File: src/rtl/predictor_pkg.sv
// Shared types and helpers for the branch-history-table predictor.
// Helpers work on the widest supported widths; callers zero-extend and slice.
package predictor_pkg;

  localparam int unsigned MaxCtrBits = 4;
  localparam int unsigned MaxIdxBits = 32;

  typedef logic [MaxCtrBits-1:0] ctr_wide_t;
  typedef logic [MaxIdxBits-1:0] idx_wide_t;

  // Up/down saturating counter step between 0 and max.
  function automatic ctr_wide_t sat_update(ctr_wide_t ctr, logic taken, ctr_wide_t max);
    ctr_wide_t res;
    res = ctr;
    if (taken) begin
      if (ctr != max) begin
        res = ctr + ctr_wide_t'(1);
      end
    end else begin
      if (ctr != '0) begin
        res = ctr - ctr_wide_t'(1);
      end
    end
    return res;
  endfunction

  // gshare hash; a zero ghr degenerates to bimodal indexing.
  function automatic idx_wide_t bht_hash(idx_wide_t pc_slice, idx_wide_t ghr);
    return pc_slice ^ ghr;
  endfunction

endpackage

File: src/rtl/predictor_table.sv
// Flop array of saturating counters: one combinational read port, one training write port.
module predictor_table
  import predictor_pkg::*;
#(
  parameter int unsigned INDEX_BITS = 6,
  parameter int unsigned CTR_BITS   = 2,
  parameter int unsigned INIT_CTR   = (1 << CTR_BITS) - 1
) (
  input  logic                  clk,
  input  logic                  reset,
  input  logic [INDEX_BITS-1:0] read_index,
  output logic [CTR_BITS-1:0]   read_ctr,
  input  logic                  write_en,
  input  logic [INDEX_BITS-1:0] write_index,
  input  logic                  write_taken
);

  localparam int unsigned Entries = 1 << INDEX_BITS;

  typedef logic [CTR_BITS-1:0] ctr_t;

  localparam ctr_t      InitCtr = ctr_t'(INIT_CTR);
  localparam ctr_wide_t MaxCtr  = ctr_wide_t'((1 << CTR_BITS) - 1);

  ctr_t      ctr_q [Entries];
  ctr_wide_t upd_wide;
  ctr_t      upd_ctr;

  always_comb begin
    upd_wide = sat_update(ctr_wide_t'(ctr_q[write_index]), write_taken, MaxCtr);
    upd_ctr  = upd_wide[CTR_BITS-1:0];
  end

  generate
    if (CTR_BITS < MaxCtrBits) begin : g_unused_upd
      logic unused_upd;
      assign unused_upd = ^upd_wide[MaxCtrBits-1:CTR_BITS];
    end
  endgenerate

  always_ff @(posedge clk) begin
    if (reset) begin
      for (int i = 0; i < Entries; i++) begin
        ctr_q[i] <= InitCtr;
      end
    end else if (write_en) begin
      ctr_q[write_index] <= upd_ctr;
    end
  end

  // Reads see the value before any same-cycle write.
  assign read_ctr = ctr_q[read_index];

endmodule

File: src/rtl/bht_predictor.sv
// gshare/bimodal branch predictor: registered lookup, training on resolved branches,
// global history register and a saturating mispredict counter.
module bht_predictor
  import predictor_pkg::*;
#(
  parameter int unsigned PC_BITS    = 32,
  parameter int unsigned INDEX_BITS = 6,
  parameter int unsigned CTR_BITS   = 2,
  parameter int unsigned GHR_BITS   = 4,
  parameter int unsigned INIT_CTR   = (1 << CTR_BITS) - 1
) (
  input  logic                  clk,
  input  logic                  reset,
  input  logic                  request,
  input  logic [PC_BITS-1:0]    request_pc,
  output logic                  prediction,
  output logic                  prediction_valid,
  output logic [INDEX_BITS-1:0] prediction_index,
  input  logic                  result,
  input  logic [INDEX_BITS-1:0] result_index,
  input  logic                  taken,
  input  logic                  result_predicted,
  output logic [31:0]           mispredict_count
);

  localparam int unsigned GhrW = (GHR_BITS > 0) ? GHR_BITS : 1;

  typedef logic [CTR_BITS-1:0] ctr_t;

  localparam ctr_t InitCtr = ctr_t'(INIT_CTR);

  logic [GhrW-1:0]       ghr_q, ghr_d;
  logic [INDEX_BITS-1:0] lookup_index;
  ctr_t                  lookup_ctr;
  idx_wide_t             pc_wide, ghr_wide, hash_wide;

  logic                  pred_q, pred_d;
  logic                  pvalid_q, pvalid_d;
  logic [INDEX_BITS-1:0] pidx_q, pidx_d;
  logic [31:0]           miss_q, miss_d;

  always_comb begin
    pc_wide  = idx_wide_t'(request_pc[INDEX_BITS+1:2]);
    ghr_wide = (GHR_BITS > 0) ? idx_wide_t'(ghr_q) : '0;
    hash_wide = bht_hash(pc_wide, ghr_wide);
    lookup_index = hash_wide[INDEX_BITS-1:0];
  end

  logic unused_hash;
  assign unused_hash = ^hash_wide[MaxIdxBits-1:INDEX_BITS];

  generate
    if (INDEX_BITS + 2 < PC_BITS) begin : g_unused_pc_hi
      logic unused_pc_hi;
      assign unused_pc_hi = ^request_pc[PC_BITS-1:INDEX_BITS+2];
    end
  endgenerate

  logic unused_pc_lo;
  assign unused_pc_lo = ^request_pc[1:0];

  predictor_table #(
    .INDEX_BITS (INDEX_BITS),
    .CTR_BITS   (CTR_BITS),
    .INIT_CTR   (INIT_CTR)
  ) u_table (
    .clk         (clk),
    .reset       (reset),
    .read_index  (lookup_index),
    .read_ctr    (lookup_ctr),
    .write_en    (result),
    .write_index (result_index),
    .write_taken (taken)
  );

  // Newest outcome enters at the LSB; bimodal keeps the register at zero.
  generate
    if (GHR_BITS == 0) begin : g_ghr_none
      assign ghr_d = '0;
    end else if (GHR_BITS == 1) begin : g_ghr_one
      assign ghr_d = taken;
    end else begin : g_ghr_shift
      assign ghr_d = {ghr_q[GhrW-2:0], taken};
    end
  endgenerate

  always_comb begin
    pred_d   = pred_q;
    pidx_d   = pidx_q;
    pvalid_d = 1'b0;
    miss_d   = miss_q;
    if (request) begin
      pred_d   = lookup_ctr[CTR_BITS-1];
      pidx_d   = lookup_index;
      pvalid_d = 1'b1;
    end
    if (result && (taken != result_predicted) && (miss_q != 32'hFFFF_FFFF)) begin
      miss_d = miss_q + 32'd1;
    end
  end

  always_ff @(posedge clk) begin
    if (reset) begin
      ghr_q    <= '0;
      pred_q   <= InitCtr[CTR_BITS-1];
      pidx_q   <= '0;
      pvalid_q <= 1'b0;
      miss_q   <= '0;
    end else begin
      if (result) begin
        ghr_q <= ghr_d;
      end
      pred_q   <= pred_d;
      pidx_q   <= pidx_d;
      pvalid_q <= pvalid_d;
      miss_q   <= miss_d;
    end
  end

  assign prediction       = pred_q;
  assign prediction_index = pidx_q;
  assign prediction_valid = pvalid_q;
  assign mispredict_count = miss_q;

endmodule

File: config.mk
export PLATFORM = ihp-sg13g2
export DESIGN_NAME = bht_predictor
export DESIGN_NICKNAME = d
export VERILOG_FILES = /design/src/rtl/predictor_pkg.sv /design/src/rtl/predictor_table.sv /design/src/rtl/bht_predictor.sv
export SDC_FILE = /design/constraint.sdc
export NUM_CORES = 1
export LEC_CHECK = 0
export BUFFER_PORTS_ARGS = -buffer_cell sg13g2_buf_4
export CAP_MARGIN = 10
export CORE_MARGIN = 24
export CORE_UTILIZATION = 55
export DETAILED_ROUTE_END_ITERATION = 7
export GPL_ROUTABILITY_DRIVEN = 0
export PLACE_DENSITY = 0.74
export SLEW_MARGIN = 20
export SYNTH_ARGS = -nofsm -noshare
export SYNTH_HDL_FRONTEND = slang
export SYNTH_SLANG_ARGS = --single-unit
File: constraint.sdc
create_clock -name clk -period 3.85 [get_ports clk]
set_clock_uncertainty 0.05 [all_clocks]
set_input_delay 0.1925 -clock clk [delete_from_list [all_inputs] [get_ports clk]]
set_output_delay 0.1925 -clock clk [all_outputs]
set_load 0.02 [all_outputs]
# Yosys cells after proc, flatten, opt, wreduce, memory -nomap -nowiden
# Memories as Yosys holds them, arrays and structs flattened. A register that Yosys moved wholly into a read port is not among the register bits.
# Index checks and enable logic that the tools add are counted.
# word_totals
register_bits	43
mem_bits_rw	128
elab_cells	28
memories	1
# classes
add_sub_neg	3
eq_ne	3
mux	12
bitwise	1
n_reduce_logical	4
# mem_list
name	depth	word_bits	rd	rd_clocked_by_memory_dff	wr	line	source
u_table.ctr_q	64	2	2	1	64	predictor_table.sv:25	ctr_t ctr_q [Entries];
# op_table
op	n
$add 32x1->32 const B	1
$ne 32x32->1 const B	1
$mux 2	4
$mux 1	7
$mux 6	1
$xor 6x4->6	1
$add 2x1->2 const B	1
$logic_and 1x1->1	2
$ne 2x2->1 const B	1
$reduce_bool 2->1	1
$reduce_or 2->1	1
$sub 2x1->2 const B	1
$ne 1x1->1	1

# Depth between registers and ports, before layout
# Gate-level depths: netlist of the first run.
# depth
word_depth	5
mapped_depth	13

# Cells and area by module
# From an unflattened synthesis of the first run, not the netlist that was laid out.
# hier_totals
cells_unflattened	1426
hier_area_um2	21982.4
# by_module_without_submodules
module	n_inst	cells_each	area_per_inst_um2
predictor_table	1	1165	17656.9
bht_predictor	1	261	4325.5

# Worst setup path after synthesis of the first run
# No wires, ideal clock.
# synth_timing
path_type	in2reg
start	input port result_index[1]
end	memory u_table.ctr_q[0][0] (netlist name)
setup_ps	130
t_arrival_ps	1482
setup_slack_ps	2188
cell_stages	12
path_buffers	4
path_cell_list	buf_8 -> buf_16 -> mux2_1 -> mux2_1 -> a221oi_1 -> o21ai_1 -> or4_1 -> a21oi_2 -> o21ai_1 -> buf_8 -> buf_16 -> o21ai_1
# synth_lines
item	line	source
from (decl)	bht_predictor.sv:20	input logic [INDEX_BITS-1:0] result_index,
to (decl)	predictor_table.sv:25	

==> results of run 1 <==
[state kept, by name, summed over array words and instances (netlist names)]
| signal | flops |
|---|---|
| ghr_q | 4 |
| mispredict_count | 32 |
| prediction | 1 |
| prediction_index | 6 |
| prediction_valid | 1 |
| u_table.ctr_q | 128 |
[routing by layer]
layer   up-vias  track usage (%)  share of wire, %
Metal1     3914                -                 -
Metal2     3541             21.6                49
Metal3      262             14.9                46
Metal4        5            0.638               5.2
Metal5        -                0             0.032
[synth_stat cells (2+ instances only)]
cell / number / area share, %
and3_1: 5 / 0.37
and4_1: 5 / 0.43
buf_4: 8 / 0.68
nor2b_2: 3 / 0.22
nor2_1: 94 / 4.0
mux2_1: 26 / 2.8
and2_1: 20 / 1.1
or2_1: 2 / 0.11
xor2_1: 23 / 2.0
dfrbpq_1: 172 / 49
buf_8: 16 / 2.2
buf_1: 39 / 1.7
nor4_1: 2 / 0.13
nand2_1: 63 / 2.7
a21oi_1: 89 / 4.7
nand3_1: 18 / 0.96
mux4_1: 34 / 7.6
buf_2: 7 / 0.37
o21ai_1: 127 / 6.7
inv_1: 4 / 0.13
buf_16: 6 / 1.6
a21o_1: 2 / 0.15
a221oi_1: 7 / 0.60
a21oi_2: 2 / 0.17
nor3_1: 84 / 4.5
nand4_1: 6 / 0.38
nand2b_1: 17 / 0.90
xnor2_1: 12 / 1.0
inv_2: 2 / 0.085
nor2b_1: 16 / 0.85
a22oi_1: 17 / 1.1
[worst register-to-register path: cells and delay by family (launching register included)]
| family | cells | stage delay [ns] |
|---|---|---|
| AND/OR/NAND/NOR | 2 | 0.10 |
| buffers and inverters | 2 | 0.54 |
| XOR/XNOR | 1 | 0.57 |
| AO/OA/AOI/OAI | 2 | 0.19 |
| multiplexers | 2 | 0.40 |
| flip-flops | 1 | 0.20 |
[through the flow]
step	setup WS, ns	hold slack [ns]	instances
finish	1.38	0.121	1232
global route	1.24	0.118	1232
CTS	1.45	0.0937	1232
detailed placement	1.04	0.241	1164
global placement	1.13	0.236	1164
floorplan	2.19	0.243	1106
[cells by family (layout without fill, tap and decap cells)]
kind of cell              Yosys count  after routing  share of synthesized area, %
AOI/OAI and AO/OA                 244            244                          13.5
buffers and inverters              83            209                          6.79
muxes                              60             60                          10.4
and+or+nand+nor                   340            340                          17.0
DFF                               172            172                          49.4
other                               1            172                        0.0425
xor gates and xnor gates           35             35                          2.98
[final timing paths]
path,to,slack [ns],cells after the start
hold / removal,ghr_q[0],0.12,4
hold reg to reg,mispredict_count[27],0.25,2
setup reg to reg,prediction,1.69,9
setup / recovery,u_table.ctr_q[21][0],1.38,13
[power breakdown]
group / internal, µW / switching [µW]
clock: 1240 / 593
combinational: 120 / 181
sequential: 2250 / 6.94
[area by class of cell]
class | instances | area (µm²)
Fill cell | 1408 | 9690
Sequential cell | 172 | 8430
Multi-Input combinational cell | 679 | 7480
Timing Repair Buffer | 141 | 1510
Clock buffer | 49 | 1500
Tie cell | 172 | 1250
Clock inverter | 12 | 65.3
Inverter | 7 | 47.2
==> results.json, run 1 <==
{
  "status": "complete, but fails checks",
  "violations": "max-fanout violations",
  "drive_above_1_share_pct": 9.66,
  "gr-total-overflow": 0,
  "arrival_ns": 2.67,
  "nWellTaps": 0,
  "worstReg2RegStart": "ghr_q[0]",
  "n_antenna_cell": 0,
  "tightest_slew_ns": 0.689,
  "cts_root_buffer": "buf_8",
  "clk_path_buf_depth": 3,
  "wirelength_um": 34400,
  "period_needed_ns": 2.47,
  "finish.utilization_pct": 67.7,
  "pin_count": 84,
  "placed_area_um2": 18600,
  "grt_max_degree": 17,
  "grt_pass1_vias": 7836,
  "avgSynthCellArea_um2": 18.3,
  "layout_common_cells": "dfrbpq_1, tiehi, o21ai_1, nor2_1, a21oi_1",
  "vias_per_cell": 6.27,
  "ys_ff_latch": 172,
  "drv_fanout": 1,
  "setup_viol": 0,
  "hold_viol": 0,
  "ant_nets": 0,
  "clk_pin_slew_ns": 0.03,
  "synth_seq_area_share_pct": 49.4,
  "antenna_found_initial": 0,
  "cp.buffers_inverters": 6,
  "cts_max_level": 5,
  "path_delay_family": "buffers and inverters",
  "cts_tree": "built",
  "core_area_um2": 30000,
  "hpwl_um": 25900,
  "die_y_um": 224,
  "report.power.total_uw": 4390,
  "layout.nets": 1266,
  "clk_latency_ns": 0.38,
  "final_max_slew_viol_count": 0,
  "rsz0062_at_grt": "false",
  "critPathSlowestCell": "buf_1",
  "yosysUniqueCellTypes": 38,
  "setup.worst_path.class": "in2reg",
  "synthFlopType": "dfrbpq_1",
  "syn_area_um2": 17100,
  "grt_usage_pct": 9.10,
  "num_rows": 45,
  "ys_warn_count": 1,
  "design_area_um2": 20300,
  "holdCritStartpoint": "result",
  "peakVddDrop_mv": 3.16,
  "start_kind": "primary input",
  "p_leak_uw": 0.745,
  "port_buffers": 57,
  "start_util_pct": 57.0,
  "path_cells": "buf_4 > buf_1 > buf_1 > buf_1 > mux2_1 > a221oi_1 > o21ai_1 > a22oi_1 > a21oi_2 > o21ai_1 > buf_1 > buf_1 > o21ai_1",
  "final.setup.tns_ns": 0,
  "syn_to_final_growth_pct": 18.8,
  "max-cap-violations": 0,
  "cp_common_cell": "buf_1",
  "post-route-period-util_pct": 64.3,
  "syn_inst": 935,
  "cts_sinks": 172,
  "wl_metal3_um": 15800,
  "relSlewSlack_pct": 72.5,
  "dr.first_iter.drc_count": 505,
  "endpoint_kind": "flop",
  "cts_buffers": 49,
  "cts-resized-gates": 0,
  "wl_metal2_um": 16800,
  "die_w_um": 224,
  "postCtsSetupBuffers": 0,
  "min_path_type": "in2reg",
  "dr_total_vias": 7722,
  "wl_per_cell_um": 27.9,
  "critPathMaxStageDelay_ns": 0.30,
  "cp_max_fo": 8,
  "grt_pass1_wl_um": 53500,
  "powerDensity_nw_per_um2": 216,
  "drt-pass1-iter-count": 4,
  "drc_errors": 0,
  "crit_start": "result_index[0]",
  "wl_metal4_um": 1780,
  "die_area_um2": 50300,
  "required_ns": 4.05,
  "max_freq_mhz": 404,
  "ctsHoldBuffers": 7
}
No activity file was read; power rests on OpenSTA's default activity.
==> inputs of run 2 (changes only) <==
==> constraint.sdc (replaced) <==
create_clock -name clk -period 2.3 [get_ports clk]
set_clock_uncertainty 0.05 [all_clocks]
set_input_delay 0.115 -clock clk [delete_from_list [all_inputs] [get_ports clk]]
set_output_delay 0.115 -clock clk [all_outputs]
set_load 0.02 [all_outputs]
==> results.json, run 2 (synthesis results as in run 1) <==
{
  "cts_sinks": 172,
  "worstReg2RegStart": "mispredict_count[0]",
  "report.power.total_uw": 7400,
  "swShare_pct": 17.9,
  "comb_power_share_pct": 7.5,
  "setup.worst_path.class": "reg2reg",
  "final_max_slew_viol_count": 0,
  "ant_nets": 0,
  "critPathMaxStageDelay_ns": 0.30,
  "regMostFlops": "u_table.ctr_q",
  "p_int_uw": 6080,
  "layout_common_cells": "dfrbpq_1, tiehi, o21ai_1, nor2_1, a21oi_1",
  "postCtsSetupBuffers": 0,
  "post-route-period-util_pct": 81.9,
  "ctsHoldBuffers": 6,
  "crit_start": "mispredict_count[0]",
  "drv_fanout": 1,
  "tightest_slew_ns": 0.562,
  "placed_area_um2": 18900,
  "die_y_um": 224,
  "grt_pass1_vias": 7852,
  "holdCritStartpoint": "result",
  "cp_max_fo": 8,
  "drt-pass1-iter-count": 4,
  "start_util_pct": 57.0,
  "cts_root_buffer": "buf_8",
  "sequentialPowerShare_pct": 50.9,
  "min_path_type": "in2reg",
  "gr-total-overflow": 0,
  "nFillCells": 1407,
  "grt_usage_pct": 9.30,
  "cts_buffers": 49,
  "setup_viol": 0,
  "final.setup.tns_ns": 0,
  "status": "complete, but fails checks",
  "grt_pass1_wl_um": 54400,
  "die_w_um": 224,
  "dr_total_vias": 7763,
  "drc_errors": 0,
  "clk_pin_slew_ns": 0.03,
  "dr.first_iter.drc_count": 461,
  "wl_metal4_um": 1560,
  "die_area_um2": 50300,
  "wl_metal3_um": 16100,
  "cts-resized-gates": 0,
  "port_buffers": 57,
  "wl_per_cell_um": 28.2,
  "vias_per_cell": 6.23,
  "syn_to_final_growth_pct": 20.3,
  "drive_above_1_share_pct": 11.1,
  "fin_ws_ns": 0.415,
  "largest_register_ffs": 128,
  "relSlewSlack_pct": 77.6,
  "max_freq_mhz": 531,
  "pwr-share-clk_pct": 41.6,
  "design_area_um2": 20500,
  "endpoint_kind": "flop",
  "max-cap-violations": 0,
  "core_area_um2": 30000,
  "clk_latency_ns": 0.38,
  "cts_max_level": 5,
  "period_needed_ns": 1.88,
  "cp.buffers_inverters": 0,
  "path_cells": "and3_1 > nand4_1 > nor4_1 > a21oi_1 > and2_1 > and4_1 > xnor2_1 > nor2_1",
  "nWellTaps": 0,
  "wirelength_um": 35200,
  "grt_max_degree": 17,
  "wl_metal2_um": 17600,
  "hpwl_um": 26300,
  "required_ns": 2.50,
  "antenna_found_initial": 0,
  "hold_viol": 0,
  "arrival_ns": 2.09,
  "start_kind": "flop",
  "pin_count": 84,
  "n_antenna_cell": 0,
  "powerDensity_nw_per_um2": 360,
  "p_switching_uw": 1320,
  "p_leak_uw": 0.729,
  "clk_path_buf_depth": 3,
  "violations": "max-fanout violations",
  "dp_slack_ns": 0.211,
  "rsz0062_at_grt": "false",
  "num_rows": 45,
  "layout.nets": 1281,
  "critPathSlowestCell": "nand4_1",
  "peakVddDrop_mv": 7.79,
  "cts_tree": "built",
  "path_delay_family": "simple AND/OR/NAND/NOR gates"
}
run 2: changes by cell type in the layout (fill, tap and decap cells not counted):
cell           before  now
dlygate4sd3_1       7    6
buf_8              33   42
buf_4              58   57
buf_2               1   12
buf_1              75   72
run 2: layout make-up:
type | count | area [µm²] | area share, %
inverter | 7 | 47.2 | 0.230
clock buffer | 49 | 1500 | 7.32
sequential | 172 | 8430 | 41.0
clock inverter | 12 | 65.3 | 0.318
tie | 172 | 1250 | 6.08
multi-input combinational | 679 | 7480 | 36.4
timing repair buffer | 156 | 1770 | 8.61
run 2: metrics by stage:
stage,utilization (%),std cells,hold WS (ns)
3_5_place_dp,63.0,1180,0.247
6_report,68.5,1247,0.0393
4_1_cts,68.5,1247,0.0332
5_1_grt,68.5,1247,0.0471
3_3_place_gp,63.0,1180,0.241
2_1_floorplan,-,1106,0.171
run 2: metal layers:
metal,GRT usage [%],share of wire [%],vias up
Metal1,-,-,3940
Metal2,22.4,50,3576
Metal3,15.3,46,247
Metal4,0.181,4.4,0
Metal5,0.00683,0,-
run 2: worst paths after layout:
check / end / slack, ns / depth (start not counted)
worst max-delay path: mispredict_count[26] / 0.42 / 8
worst min-delay path: ghr_q[1] / 0.04 / 4
worst max register to register: mispredict_count[26] / 0.42 / 8
worst min register to register: mispredict_count[27] / 0.25 / 2
run 2: power by group through the flow:
stage	clock network, µW	logic, µW	registers (µW)
after CTS	3100	540	3770
after detailed placement	0	531	3800
after global routing	3230	592	3770
after global placement	0	527	3800
final	3080	552	3770
after floorplan	0	451	3800
run 2: worst min-delay path: stages:
cell,delay [ns]
buf_4,0.07
buf_1,0.12
nand2_1,0.05
a21oi_1,0.05
==> inputs of run 3 (changes only) <==
==> constraint.sdc (replaced) <==
create_clock -name clk -period 1.9 [get_ports clk]
set_clock_uncertainty 0.05 [all_clocks]
set_input_delay 0.095 -clock clk [delete_from_list [all_inputs] [get_ports clk]]
set_output_delay 0.095 -clock clk [all_outputs]
set_load 0.02 [all_outputs]
==> results.json, run 3 (synthesis results as in run 1) <==
{
  "powerDensity_nw_per_um2": 431,
  "setup_viol": 0,
  "ant_nets": 0,
  "final.setup.tns_ns": 0,
  "pin_count": 84,
  "max-cap-violations": 0,
  "endpoint_kind": "flop",
  "die_area_um2": 50300,
  "finish.utilization_pct": 69.6,
  "antenna_found_initial": 0,
  "cts_tree": "built",
  "status": "complete, but fails checks",
  "tightest_slew_ns": 0.415,
  "drive_above_1_share_pct": 12.2,
  "final_max_slew_viol_count": 0,
  "arrival_ns": 1.99,
  "cts_root_buffer": "buf_8",
  "min_path_type": "in2reg",
  "num_rows": 45,
  "worstReg2RegStart": "u_table.ctr_q[5][0]",
  "cp_max_fo": 6,
  "core_area_um2": 30000,
  "start_kind": "flop",
  "largest_register_ffs": 128,
  "cts_max_level": 5,
  "setup.worst_path.class": "reg2reg",
  "hpwl_um": 26600,
  "drt-pass1-iter-count": 5,
  "cts-resized-gates": 0,
  "grt_pass1_wl_um": 54900,
  "gr-total-overflow": 0,
  "dr_total_vias": 7848,
  "hold_viol": 0,
  "drv_fanout": 1,
  "grt_pass1_vias": 7733,
  "violations": "max-fanout violations",
  "rsz0062_at_grt": "false",
  "final_cells": 1269,
  "max_freq_mhz": 546,
  "regMostFlops": "u_table.ctr_q",
  "fin_ws_ns": 0.0700,
  "relSlewSlack_pct": 83.4,
  "period_needed_ns": 1.83,
  "grt_usage_pct": 9.31,
  "critPathSlowestCell": "or4_1",
  "grt_max_degree": 17,
  "cts_sinks": 172,
  "p_leak_uw": 0.722,
  "peakVddDrop_mv": 5.08,
  "critPathMaxStageDelay_ns": 0.25,
  "post-place-cells": 1200,
  "n_antenna_cell": 0,
  "syn_to_final_growth_pct": 22.1,
  "port_buffers": 57,
  "nWellTaps": 0,
  "vias_per_cell": 6.18,
  "holdCritStartpoint": "result",
  "cts_buffers": 49,
  "layout_common_cells": "dfrbpq_1, tiehi, o21ai_1, nor2_1, a21oi_1",
  "crit_start": "u_table.ctr_q[5][0]",
  "clk_pin_slew_ns": 0.03,
  "dp_slack_ns": -0.0432,
  "clk_path_buf_depth": 3,
  "clk_latency_ns": 0.37,
  "wl_metal4_um": 1800,
  "required_ns": 2.06,
  "die_w_um": 224,
  "start_util_pct": 57.0,
  "dr.first_iter.drc_count": 517,
  "drc_errors": 0,
  "wirelength_um": 35600,
  "die_y_um": 224,
  "path_cells": "mux4_1 > mux2_1 > a22oi_1 > nand3_1 > or4_1 > a21oi_2 > o21ai_1 > buf_2 > buf_2 > o21ai_1",
  "layout.nets": 1303,
  "wl_metal2_um": 18100,
  "hold_ws_ns": 0.0402,
  "wl_per_cell_um": 28.0,
  "wl_metal3_um": 15600,
  "post-route-period-util_pct": 96.3
}
[run 3: worst paths after layout]
check,end,slack [ns],cells after the start
worst max-delay path,u_table.ctr_q[45][0],0.07,10
worst min-delay path,ghr_q[0],0.04,4
worst max register to register,u_table.ctr_q[45][0],0.07,10
worst min register to register,mispredict_count[27],0.25,2
[run 3: repair_timing]
action,in CTS,in global routing
hold buffers,7,0
setup endpoints to repair,0,4
setup buffers,0,1
hold endpoints to repair,9,0
[run 3: cell type report]
| type | instances | area, µm² |
|---|---|---|
| Fill cell | 1349 | 9120 |
| Clock buffer | 49 | 1500 |
| Inverter | 7 | 47.2 |
| Timing Repair Buffer | 178 | 2080 |
| Sequential cell | 172 | 8430 |
| Clock inverter | 12 | 65.3 |
| Multi-Input combinational cell | 679 | 7480 |
| Tie cell | 172 | 1250 |
[run 3: where the power goes]
| part | switching, µW | internal (µW) | total [µW] |
|---|---|---|---|
| clock | 1200 | 2520 | 3720 |
| combinational | 381 | 323 | 704 |
| sequential | 14.7 | 4550 | 4560 |
| total | 1600 | 7390 | 8990 |
[run 3: critical path: cells and delay by family (launching register included)]
family	cells	cell delay (ns)
flops	1	0.19
mux	2	0.36
buf+inv	2	0.27
compound gates	4	0.43
simple gates	2	0.37
[run 3: metal layers]
layer   vias to the layer above  GRT usage, %  part of all wire (%)
Metal5                        -             0                 0.084
Metal4                        6         0.431                   5.1
Metal3                      266          14.7                    44
Metal2                     3587          23.1                    51
Metal1                     3989             -                     -
[run 3: metrics by stage]
| step | cell area, µm² | power, µW |
|---|---|---|
| 6_report | 20800 | 8990 |
| 5_1_grt | 20800 | 9220 |
| 4_1_cts | 20800 | 8990 |
| 3_5_place_dp | 19200 | 5280 |
| 3_3_place_gp | 19200 | 5270 |
| 2_1_floorplan | 18300 | 5150 |
